`src/rtl/mem_port_arbiter_pkg.sv`:
```
// Shared types and constants for the unified memory port arbiter.
package mem_port_arbiter_pkg;

  typedef enum logic [1:0] {
    ST_IDLE,
    ST_I_WAIT,
    ST_D_WAIT
  } arb_state_e;

  typedef struct packed {
    logic [31:0] addr;
    logic [31:0] wdata;
    logic [3:0]  be;
    logic        we;
  } mem_req_t;

  localparam logic [2:0] F3_B  = 3'b000;
  localparam logic [2:0] F3_H  = 3'b001;
  localparam logic [2:0] F3_W  = 3'b010;
  localparam logic [2:0] F3_BU = 3'b100;
  localparam logic [2:0] F3_HU = 3'b101;

  localparam logic OWN_I = 1'b0;
  localparam logic OWN_D = 1'b1;

endpackage

```
`src/rtl/mem_port_arbiter_lane.sv`:
```
// Byte-lane logic: byte enables, store replication, load extension.
module mem_lane
  import mem_port_arbiter_pkg::*;
(
  input  logic [2:0]  funct3,
  input  logic [1:0]  addr_lo,
  input  logic [31:0] wdata,
  input  logic [31:0] rdata,
  output logic [3:0]  be,
  output logic [31:0] wdata_al,
  output logic [31:0] rdata_ext,
  output logic        misalign
);

  logic       is_b;
  logic       is_h;
  logic       sext;
  logic [1:0] off;
  logic [7:0] b_sel;
  logic [15:0] h_sel;

  assign is_b = (funct3[1:0] == F3_B[1:0]);
  assign is_h = (funct3[1:0] == F3_H[1:0]);
  assign sext = !funct3[2];

  always_comb begin
    be        = 4'b0000;
    wdata_al  = '0;
    rdata_ext = '0;
    misalign  = 1'b0;
    off       = 2'b00;
    b_sel     = '0;
    h_sel     = '0;
    unique case (1'b1)
      is_b: begin
        off       = addr_lo;
        be        = 4'b0001 << off;
        wdata_al  = {4{wdata[7:0]}};
        b_sel     = rdata[{off, 3'b000} +: 8];
        rdata_ext = {{24{sext & b_sel[7]}}, b_sel};
      end
      is_h: begin
        // odd halfword address falls back to the containing half
        off       = {addr_lo[1], 1'b0};
        misalign  = addr_lo[0];
        be        = 4'b0011 << off;
        wdata_al  = {2{wdata[15:0]}};
        h_sel     = addr_lo[1] ? rdata[31:16] : rdata[15:0];
        rdata_ext = {{16{sext & h_sel[15]}}, h_sel};
      end
      default: begin
        misalign  = (addr_lo != 2'b00);
        be        = 4'b1111;
        wdata_al  = wdata;
        rdata_ext = rdata;
      end
    endcase
  end

endmodule

```
`src/rtl/mem_port_arbiter.sv`:
```
// Fetch/load-store arbiter onto one memory port, one transaction in flight.
// Optional starvation guard: define ARB_STARVE_GUARD_EN.
module mem_port_arbiter
  import mem_port_arbiter_pkg::*;
#(
  parameter int unsigned STARVE_LIMIT = 4
) (
  input  logic        clk,
  input  logic        rst_n,
  input  logic        i_req,
  input  logic [31:0] i_addr,
  output logic        i_rvalid,
  output logic [31:0] i_rdata,
  input  logic        d_req,
  input  logic        d_we,
  input  logic [31:0] d_addr,
  input  logic [31:0] d_wdata,
  input  logic [2:0]  d_funct3,
  output logic        d_done,
  output logic [31:0] d_rdata,
  output logic        d_misalign,
  output logic        m_req,
  output logic        m_we,
  output logic [31:0] m_addr,
  output logic [31:0] m_wdata,
  output logic [3:0]  m_be,
  input  logic        m_ready,
  input  logic        m_rvalid,
  input  logic [31:0] m_rdata,
  output logic        stall_f,
  output logic        stall_m
);

  if (STARVE_LIMIT < 1 || STARVE_LIMIT > 15) begin : g_bad_limit
    $error("STARVE_LIMIT out of range 1..15");
  end

  arb_state_e state_q, state_d;

  logic        idle;
  logic        i_first;
  logic        sel_d;
  logic        own;
  logic [31:0] addr_sel;
  mem_req_t    req;
  logic        req_raw;
  logic        fire;
  logic        d_grant;
  logic        i_grant;
  logic        i_fin;
  logic        d_fin;
  logic        d_st_done;
  logic        mis_raw;
  logic [3:0]  lane_be;
  logic [31:0] lane_wdata;
  logic [31:0] lane_rdata;

`ifdef ARB_STARVE_GUARD_EN
  localparam logic [3:0] LIMIT = 4'(STARVE_LIMIT);
  logic [3:0] cnt_q, cnt_d;
  assign i_first = i_req && (cnt_q >= LIMIT);
`else
  assign i_first = 1'b0;
`endif

  mem_lane u_lane (
    .funct3    (d_funct3),
    .addr_lo   (d_addr[1:0]),
    .wdata     (d_wdata),
    .rdata     (m_rdata),
    .be        (lane_be),
    .wdata_al  (lane_wdata),
    .rdata_ext (lane_rdata),
    .misalign  (mis_raw)
  );

  always_comb begin
    idle  = (state_q == ST_IDLE);
    sel_d = d_req && !i_first;
    if (idle) own = sel_d ? OWN_D : OWN_I;
    else      own = (state_q == ST_D_WAIT) ? OWN_D : OWN_I;
    addr_sel  = (own == OWN_D) ? d_addr : i_addr;
    req.addr  = addr_sel & ~32'h3;
    req.wdata = (own == OWN_D) ? lane_wdata : '0;
    req.be    = (own == OWN_D) ? lane_be : 4'hF;
    req.we    = (own == OWN_D) && d_we;
    req_raw   = idle && (i_req || d_req);
    fire      = req_raw && m_ready;
    d_grant   = fire && (own == OWN_D);
    i_grant   = fire && (own == OWN_I);
    d_st_done = d_grant && d_we;
    i_fin     = (state_q == ST_I_WAIT) && m_rvalid;
    d_fin     = (state_q == ST_D_WAIT) && m_rvalid;

    state_d = state_q;
    unique case (1'b1)
      d_grant && !d_we: state_d = ST_D_WAIT;
      i_grant:          state_d = ST_I_WAIT;
      i_fin || d_fin:   state_d = ST_IDLE;
      default:          state_d = state_q;
    endcase

`ifdef ARB_STARVE_GUARD_EN
    cnt_d = cnt_q;
    if (!i_req || i_grant)
      cnt_d = 4'd0;
    else if (d_grant && cnt_q != 4'hF)
      cnt_d = cnt_q + 4'd1;
`endif
  end

  always_ff @(posedge clk or negedge rst_n) begin
    if (!rst_n) begin
      state_q <= ST_IDLE;
`ifdef ARB_STARVE_GUARD_EN
      cnt_q   <= 4'd0;
`endif
    end else begin
      state_q <= state_d;
`ifdef ARB_STARVE_GUARD_EN
      cnt_q   <= cnt_d;
`endif
    end
  end

  // everything is forced quiet while reset is held
  assign m_req      = rst_n && req_raw;
  assign m_we       = rst_n && req.we;
  assign m_addr     = rst_n ? req.addr : '0;
  assign m_wdata    = rst_n ? req.wdata : '0;
  assign m_be       = rst_n ? req.be : '0;
  assign i_rvalid   = rst_n && i_fin;
  assign i_rdata    = rst_n ? m_rdata : '0;
  assign d_done     = rst_n && (d_st_done || d_fin);
  assign d_rdata    = rst_n ? lane_rdata : '0;
  assign d_misalign = rst_n && d_grant && mis_raw;
  assign stall_f    = rst_n && i_req && !i_fin;
  assign stall_m    = rst_n && d_req && !(d_st_done || d_fin);

endmodule

```
`config.mk`:
```
export PLATFORM = asap7
export DESIGN_NAME = mem_port_arbiter
export DESIGN_NICKNAME = d
export VERILOG_FILES = /design/src/rtl/mem_port_arbiter_pkg.sv /design/src/rtl/mem_port_arbiter_lane.sv /design/src/rtl/mem_port_arbiter.sv
export SDC_FILE = /design/constraint.sdc
export NUM_CORES = 1
export LEC_CHECK = 0
export BUFFER_PORTS_ARGS = -buffer_cell BUFx2_ASAP7_75t_R
export CAP_MARGIN = 20
export CORE_ASPECT_RATIO = 2
export CORE_MARGIN = 1
export CORE_UTILIZATION = 41
export CORNER = TC
export DETAILED_ROUTE_END_ITERATION = 7
export PLACE_DENSITY = 0.91
export SLEW_MARGIN = 20
export SYNTH_ARGS = -nofsm -noshare
export SYNTH_HDL_FRONTEND = slang
export SYNTH_SLANG_ARGS = --single-unit
```
`constraint.sdc`:
```
# times in ps, capacitances in fF
create_clock -name clk -period 320 [get_ports clk]
set_input_delay 16 -clock clk [delete_from_list [all_inputs] [get_ports clk]]
set_output_delay 16 -clock clk [all_outputs]
set_load 1 [all_outputs]
```
==> results by stage, run 1 <==
Status:
- The run finished with clean final reports.

Timing:
- The least setup slack across all paths after layout is between 6 and 7 ps.
- In this run the tightest slew margin relative to its limit is around three quarters.
- The number of hold violations in the final report is 0.
- The worst clock skew on the final layout is between 0.5 and 0.6 ps.
- The final count of negative-setup-slack endpoints is 0.
- The max-slew violation count came to 0.
- The worst-margin pin slew is 76.83 ps.
- Final hold analysis gives a worst-case slack of a little over 7 ps.
- The top achievable clock speed is between 3000 and 4000 MHz.
- The final critical path time including I/O delays and setup is approximately 310 ps.
- The fraction of the cycle the final worst path needs is about 100%.
- The setup TNS is 0 ps.
- Setup repair after global routing left no endpoint under its margin.

Clock tree:
- For this design, the sink count on the clock tree is 2.
- In this run, CTS created clock tree buffers numbering 3.
- Clock-pin slew was measured on the worst setup and hold paths at roughly 9.0 ps.
- For the worst-skew pair, the clock arrives at the later sink with an insertion delay of 43 ps.
- The number of setup buffers added after CTS is 0.
- The H-tree depth reported by CTS is 1.
- The TritonCTS clock tree is done.
- The number of buffers between clock root and the deepest sink is 2.
- The cell at the root of the clock tree is BUFx4.

Layout:
- More flip-flops sit in one register than any other, and that register is state_q.
- The layout overhead on the synthesized area is 52.72%.
- The final design area excluding fillers is ~61 um2.
- At the end of the flow, the number of nets in the layout was 800.
- The number of antenna diodes in the final layout is 0.
- The largest registers in the layout are state_q: 2 flops.
- Of the cells placed in the final design, the portion with a size suffix greater than 1 is between 80 and 90%.
- The final-layout fill cell count is around 500.
- The register with the most flip-flops in the layout has 2 of them.

Worst hold path:
- The type of the tightest min-delay check is in2reg.
- The instance count along the most critical hold path is 3.

Logic synthesis:
- The number of library cell types mapped by synthesis is 29.
- The number of warnings issued by yosys is 1.
- The synthesized netlist devotes 0% of its cell area to adder and majority cells.
- The cell taking the most area after synthesis is AND2x2.
- After Yosys synthesis, and, or, nand and nor cells account for 48.46% of the synthesized area.
- The dominant combinational cell family by area after synthesis is simple AND/OR/NAND/NOR gates.
- The share of the Yosys chip area taken by registers is ~1.9%.
- After synthesis, the mean cell area works out to around 0.096 um2.
- The synthesized netlist devotes between 30 and 40% of its cell area to compound gates.
- Synthesis handed over a netlist of ~420 instances.
- Yosys attributes the largest share of cell area to AND2x2 34%, OA21x2 16%, AND3x1 7.9%.
- The synthesized flop and latch total is 2.
- The XOR/XNOR share of the synthesized area is 0%.
- The top cell type by area accounts for 34.36% of the synthesized area.
- The mapped netlist covers approximately 40 um2.

Detailed routing:
- The routed design has approximately 1600 um of wire.
- In this run the remaining antenna-violating nets after routing total 0.
- The routed wirelength normalized by instance count is approximately 2.1 um.
- The mean number of vias per cell is around 6.7.
- The number of vias after detailed routing is about 5k.
- The number of DRC markers after the initial detailed-route iteration is 127.
- Before antenna repair, the detailed router went through 4 iterations.
- In the routed design, unresolved DRC markers number 0.

Worst setup path:
- Along the worst path, the maximum fanout reaches 24.
- The endpoint required time on the critical path is between 300 and 400 ps.
- The worst register-to-register path has a setup slack of between 100 and 150 ps.
- The element type at the critical path start is a register.
- On the critical path, the stage with the largest delay is an instance of DFFASRHQNx1.
- The arrival time at the worst endpoint is between 200 and 300 ps.
- The critical path is of the reg2out type.
- Traced cell by cell, the critical path runs through INVx2, OA21x2, BUFx4f, AND2x2, OA21x2, BUFx2.
- STA classifies the critical path endpoint as a primary output.
- The largest single stage delay on the critical path is 80 ps.
- The number of cells on the worst reg-to-reg path is 3.
- The cell repeated most along the worst path is OA21x2.

Power:
- For this design the static power due to leakage is slightly below 60 nW.
- Across the VDD grid, the largest voltage drop is 0.001059 V.
- The power per cell area is 4801 mW/mm2.

Floorplanning:
- The y dimension of the die is 15.92 um.
- Measured along the x axis, the die boundary spans around 9 um.
- The starting density of the core is between 40% and 50%.
- The area of the placeable core is 95.18 um2.
- Pin placement for this block handled approximately 280 I/O pins.
- The die covers 142.6 um2.
- The row count is 51.

Global route:
- Across every metal layer, demand over resource in global routing totals a little over an eighth.
- Entering global routing, the biggest net connects 36 pins.
- The first global-routing pass estimated 2403 um of wire.
- After global routing the overflow that remains totals 0.
- The via count of the first global-routing pass was ~5k.

Placed design:
- After detailed placement, the total cell area comes to between 60 and 70 um2.
- The count of buffers added on input and output ports is 272.
- The half-perimeter wire length after detailed placement is between 1000 and 1500 um.
- Timing analysis after detailed placement gives a worst setup slack of between 40 and 50 ps.
- The weighted congestion reported at the end of routability-driven placement is roughly 0.60.

Run:
- Max-cap violations in this run came to 0.
-- per-layer routing --
metal  track usage (%)  routed length (um)
M2               23.53                 453
M3               28.24                 784
M4               4.835                 209
M5               6.918                 163
M6                   0                   0
M7                   0                   0
-- synthesized netlist by cell type --
library cell and n:
OR2x2 9, AO211x2 1, DFFASRHQNx1 2, INVx1 7, AND4x1 4, BUFx2 38, AND5x1 1, AO221x2 10
AND3x4 1, TIEHIx1 1, OA31x2 1, AO21x1 35, BUFx6f 2, AND3x1 36, NAND2x1 5, AO221x1 15
OA21x2 62, TIELOx1 1, BUFx3 5, AO22x2 1, OA211x2 10, OAI21x1 1, AND4x2 1, INVx2 1
AND2x2 156, AO32x1 6, AND2x4 1, NOR2x2 1, OR3x1 1
-- cells in the final DEF, fill, tap and decap left out --
cell type / synthesis / routed
INVx1: 7 / 6
AND2x2: 156 / 156
NOR2x2: 1 / 1
AND3x4: 1 / 1
AO32x1: 6 / 6
OA211x2: 10 / 10
AO221x1: 15 / 15
AO221x2: 10 / 10
INVx2: 1 / 2
TIELOx1: 1 / 2
BUFx4: 0 / 3
NAND2x1: 5 / 5
AO22x2: 1 / 1
AND4x1: 4 / 4
OR2x2: 9 / 9
OR3x1: 1 / 1
BUFx3: 5 / 11
OA31x2: 1 / 1
TIEHIx1: 1 / 2
OA21x2: 62 / 62
AND5x1: 1 / 1
AO211x2: 1 / 1
BUFx4f: 0 / 1
AND3x1: 36 / 36
AO21x1: 35 / 35
DFFASRHQNx1: 2 / 2
BUFx2: 38 / 272
BUFx6f: 2 / 1
OAI21x1: 1 / 1
AND2x4: 1 / 1
AND4x2: 1 / 1
-- final cells by class --
cell class              count  area [um2]  share of cell area, %
multi-input cells         358       35.01                  57.72
repair buffers            285       21.05                  34.71
well taps                 102       2.974                  4.904
flip-flops and latches      2      0.7582                  1.250
inverters                   8      0.3791                 0.6250
clock buffers               3      0.3062                 0.5048
tie cells                   4      0.1750                 0.2885
-- final timing paths --
path	to	startpoint
max	m_addr[19]	state_q[1]$_DFFE_PN0P_
max in group asynchronous	state_q[0]$_DFFE_PN0P_	rst_n
max reg2reg	state_q[1]$_DFFE_PN0P_	state_q[0]$_DFFE_PN0P_
min in group asynchronous	state_q[1]$_DFFE_PN0P_	rst_n
min reg2reg	state_q[1]$_DFFE_PN0P_	state_q[0]$_DFFE_PN0P_
min	state_q[1]$_DFFE_PN0P_	m_rvalid
-- what timing repair did --
item / CTS / global route
setup endpoints to repair: 24 / 0
hold buffers: 0 / 0
gates resized for setup: 2 / 0
-- where the power goes --
group	switching (mW)	total, mW	internal [mW]
Clock	0.00405	0.0206	0.0166
Combinational	0.110	0.260	0.151
Sequential	0.00288	0.0102	0.00731
-- stage by stage --
stage                     cells  total power, mW  utilization, %
final                       762           0.2912           63.73
after global routing        762           0.3027           63.73
after CTS                   762           0.2911           63.73
after detailed placement    759           0.2694           63.36
after global placement      759           0.2649           63.36
after floorplan             417           0.1810               -
-- worst max-delay path: cells and delay by family, from the launching register on --
family	cells	cell delay, ps
AO/OA/AOI/OAI	2	60
buffers and inverters	3	79
flip-flops	1	80
AND/OR/NAND/NOR	1	28
-- cell families after synthesis --
| family | count (synthesis) |
|---|---|
| and+or+nand+nor | 216 |
| AOI/OAI and AO/OA | 142 |
| buffers and inverters | 53 |
| DFF | 2 |
| other | 2 |
Power figures use the tool's default switching activity.
==> inputs of run 2 (changes only) <==
--- a/config.mk
+++ b/config.mk
@@ -16,4 +16,6 @@
 export SLEW_MARGIN = 20
 export SYNTH_ARGS = -nofsm -noshare
 export SYNTH_HDL_FRONTEND = slang
+export SYNTH_HIERARCHICAL = 1
+export SYNTH_MINIMUM_KEEP_SIZE = 0
 export SYNTH_SLANG_ARGS = --single-unit
==> results by stage, run 2 <==
Logic synthesis:
- The most common cell in the synthesized netlist was AND2x2 (unchanged).
- The post-synthesis area per instance was 0.09685 um2 (was 0.09570 um2).
- The primary flip-flop cell chosen by synthesis mapping is DFFASRHQNx1 (unchanged).
- The async set or reset register ratio after synthesis is 100.0% (unchanged).
- The cell area after synthesis is 39.32 um2 (was 39.72 um2).
- The number of warnings issued by yosys is 33 (was 1).
- The gate count after technology mapping is 406 (was 415).
- Post-synth top cells: 163 x AND2x2, 46 x AO21x1, 39 x OA21x2, 37 x AND3x1, 35 x BUFx2 (was 156 x AND2x2, 62 x OA21x2, 38 x BUFx2, 36 x AND3x1, 35 x AO21x1).
- Largest cells by area after synthesis: AND2x2 36%, AO21x1 10%, OA21x2 10% (was AND2x2 34%, OA21x2 16%, AND3x1 7.9%).
- The cell taking the most area after synthesis is AND2x2 (unchanged).
- The number of library cell types mapped by synthesis is 32 (was 29).
- The synthesized flop and latch total came to 2 (unchanged).
- The portion of synthesized cell area occupied by the leading cell type came to 36.26% (was 34.36%).
- The sequential cell area fraction in the yosys report is 1.928% (was 1.909%).

Power:
- The maximum resistive drop on vdd is 0.001330 V (was 0.001059 V).
- The leakage power figure is 56.03 nW (was 57.78 nW).
- The power per cell area was 5054 mW/mm2 (was 4801 mW/mm2).

Placed design:
- The number of buffer cells added on primary ports is 272 (unchanged).
- The half-perimeter wire length after detailed placement is 1306 um (was 1368 um).
- The number of instances in the placed design came to 737 (was 759).
- The weighted congestion reported at the end of routability-driven placement is 0.5685 (was 0.6031).
- The worst setup slack after placement is 40.46 ps (was 42.67 ps).

Detailed routing:
- The number of DRC markers after the initial detailed-route iteration came to 95 (was 127).
- The routed wirelength normalized by instance count is 2.094 um (was 2.113 um).
- The number of nets with antenna violations after routing came to 0 (unchanged).
- The first-pass detailed-route iteration total is 5 (was 4).
- The final routed wirelength across all metal layers is 1558 um (was 1610 um).
- The number of vias after detailed routing is 4868 (was 5083).
- The mean number of vias per cell is 6.543 (was 6.671).
- The number of design rule violations left after detail routing is 0 (unchanged).

Floorplanning:
- The die width was 8.924 um (was 8.959 um).
- The row count came to 50 (was 51).
- The area of the placeable core is 92.58 um2 (was 95.18 um2).
- The y dimension of the die is 15.85 um (was 15.92 um).
- The starting density of the core was 42.47% (was 41.73%).
- The top-level I/O count is 277 (unchanged).
- The area of the die is 141.4 um2 (was 142.6 um2).

Worst setup path:
- The cell repeated most along the worst path is OA21x2 (unchanged).
- The number of buffers and inverters on the critical path is 2 (was 3).
- The arrival time at the worst endpoint is 292 ps (was 297 ps).
- The maximum fanout along the worst path came to 16 (was 24).
- The highest cell delay on the worst timing path is 86 ps (was 80 ps).
- Crit path cell chain: OA21x2, BUFx3, AND2x2, OA21x2, BUFx2 (was INVx2, OA21x2, BUFx4f, AND2x2, OA21x2, BUFx2).
- The worst reg-to-reg path cell count is 3 (unchanged).
- The sort of element at the end of the critical path is a primary output (unchanged).
- The element type at the critical path start was a register (unchanged).
- The reg2reg setup slack was 138 ps (was 132 ps).
- The logic depth of the worst setup path including buffers is 5 (was 6).
- The class of the most critical setup path was reg2out (unchanged).
- The cell class contributing the biggest share of worst-path delay is flip-flops (unchanged).
- The endpoint required time on the critical path is 304 ps (about the same).
- The cell with the biggest individual delay on the critical path was DFFASRHQNx1 (unchanged).

Layout:
- The layout overhead on the synthesized area is 50.65% (was 52.72%).
- The register with the highest flop count is state_q (unchanged).
- Most frequent cells in the layout: 272 x BUFx2, 163 x AND2x2, 46 x AO21x1 (was 272 x BUFx2, 156 x AND2x2, 62 x OA21x2).
- The ratio of cells with drive above 1 in the final layout came to 81.83% (was 82.42%).
- The final net count is 784 (was 800).
- The final-layout fill cell count is 511 (was 515).
- The commonest non-fill, non-tap cell in the layout is BUFx2 (unchanged).
- The number of antenna diodes is 0 (unchanged).
- The flip-flop count of the largest register after layout is 2 (unchanged).
- The count of placed standard cells in the final layout, fillers left out is 744 (was 762).
- Registers with the most flip-flops: state_q: 2 flops (unchanged).

Timing:
- The fraction of the cycle the final worst path needs was 96.26% (was 97.84%).
- The worst-margin pin slew is 127.2 ps (was 76.83 ps).
- The setup TNS is 0 ps (unchanged).
- The final count of negative-setup-slack endpoints is 0 (unchanged).
- The final critical path time including I/O delays and setup is 308.0 ps (was 313.1 ps).
- The worst max-slew margin expressed relative to the limit is 60.26% (was 75.99%).
- The worst clock skew on the final layout is 0.7078 ps (was 0.5196 ps).
- The top achievable clock speed was 3247 MHz (was 3194 MHz).
- Setup repair after global routing missed its margin: false (unchanged).
- The number of hold violations in the final report is 0 (unchanged).
- The max-slew violation count is 0 (unchanged).
- The least setup slack across all paths after layout is 11.98 ps (was 6.902 ps).

Status:
- Outcome: finished, final reports clean (unchanged).

Clock tree:
- The clock latency on the worst-skew pair is 44 ps (was 43 ps).
- The number of buffers between clock root and the deepest sink is 2 (unchanged).
- The TritonCTS clock tree is done (unchanged).
- The post-CTS resize count came to 0 (was 2).
- The H-tree depth reported by CTS is 1 (unchanged).
- The cell at the root of the clock tree is BUFx4 (unchanged).
- The register clock-pin slew on the reported worst setup and hold paths was 9 ps (about the same).
- The total clock sinks was 2 (unchanged).
- The number of CTS-inserted buffers is 3 (unchanged).

Worst hold path:
- The instance count along the most critical hold path is 3 (unchanged).
- The type of the tightest min-delay check is in2reg (unchanged).

Global route:
- The overall fraction of global-route tracks in use is 12.56% (was 13.09%).
- The wire length of the first global-routing pass is 2309 um (was 2403 um).
- The remaining global-route overflow is 0 (unchanged).
- The pin count of the biggest net entering global routing came to 69 (was 36).
- The via count of the first global-routing pass is 4796 (was 4999).

Run:
- The number of max-cap violations is 0 (unchanged).
==> run 2: final timing paths <==
kind                                     endpoint                   start
setup / recovery                       m_addr[24]  state_q[0]$_DFFE_PN0P_
max in group asynchronous  state_q[1]$_DFFE_PN0P_                   rst_n
min in group asynchronous  state_q[0]$_DFFE_PN0P_                   rst_n
hold / removal             state_q[1]$_DFFE_PN0P_                    d_we
setup reg to reg           state_q[0]$_DFFE_PN0P_  state_q[0]$_DFFE_PN0P_
hold reg to reg            state_q[1]$_DFFE_PN0P_  state_q[0]$_DFFE_PN0P_
==> run 2: cells by family after synthesis <==
group           after synthesis  share of synthesized area (%)
flops                         2                          1.928
compound gates              125                          35.67
simple gates                217                          49.54
other cells                   2                         0.2225
buf+inv                      60                          12.64
==> run 2: cell type report <==
type	instances	area (um2)	area share (%)
Tie cell	4	0.1750	0.2953
Inverter	9	0.4666	0.7876
Timing Repair Buffer	284	21.11	35.64
Clock buffer	3	0.3062	0.5169
Sequential cell	2	0.7582	1.280
Tap cell	100	2.916	4.922
Multi-Input combinational cell	342	33.50	56.56
==> run 2: timing repair <==
| item | in CTS | in global routing |
|---|---|---|
| pin swaps | 1 | 0 |
| setup endpoints to repair | 13 | 14 |
| setup buffers | 1 | 2 |
| endpoints found under the hold margin | 2 | 0 |
| hold buffers | 1 | 0 |
==> run 2: per-stage QoR <==
stage | power (mW) | util, % | hold slack [ps] | area [um2]
floorplan | 0.1981 | - | -5.163 | 39.41
global placement | 0.2690 | 63.23 | 34.98 | 58.54
detailed placement | 0.2732 | 63.23 | 33.48 | 58.54
CTS | 0.2974 | 63.80 | 2.467 | 59.06
global route | 0.3111 | 63.98 | 3.971 | 59.24
finish | 0.2994 | 63.98 | 2.856 | 59.24
==> run 2: report_power, final <==
group          internal, mW  switching (mW)
clock                0.0166         0.00458
sequential          0.00732         0.00309
combinational         0.156           0.112
total                 0.180           0.119
==> run 2: per-layer routing <==
metal,vias up,global-route usage (%),wire length (um)
M7,-,0,0
M6,0,0,0
M5,0,5.879,158
M4,170,5.674,218
M3,456,27.76,763
M2,2369,21.47,416
M1,1873,-,-
==> run 2: worst reg2reg max path: cells and delay by family (launching register included) <==
kind | cells | stage delay [ps]
DFF | 1 | 87
AOI/OAI and AO/OA | 2 | 51
buffers and inverters | 1 | 28
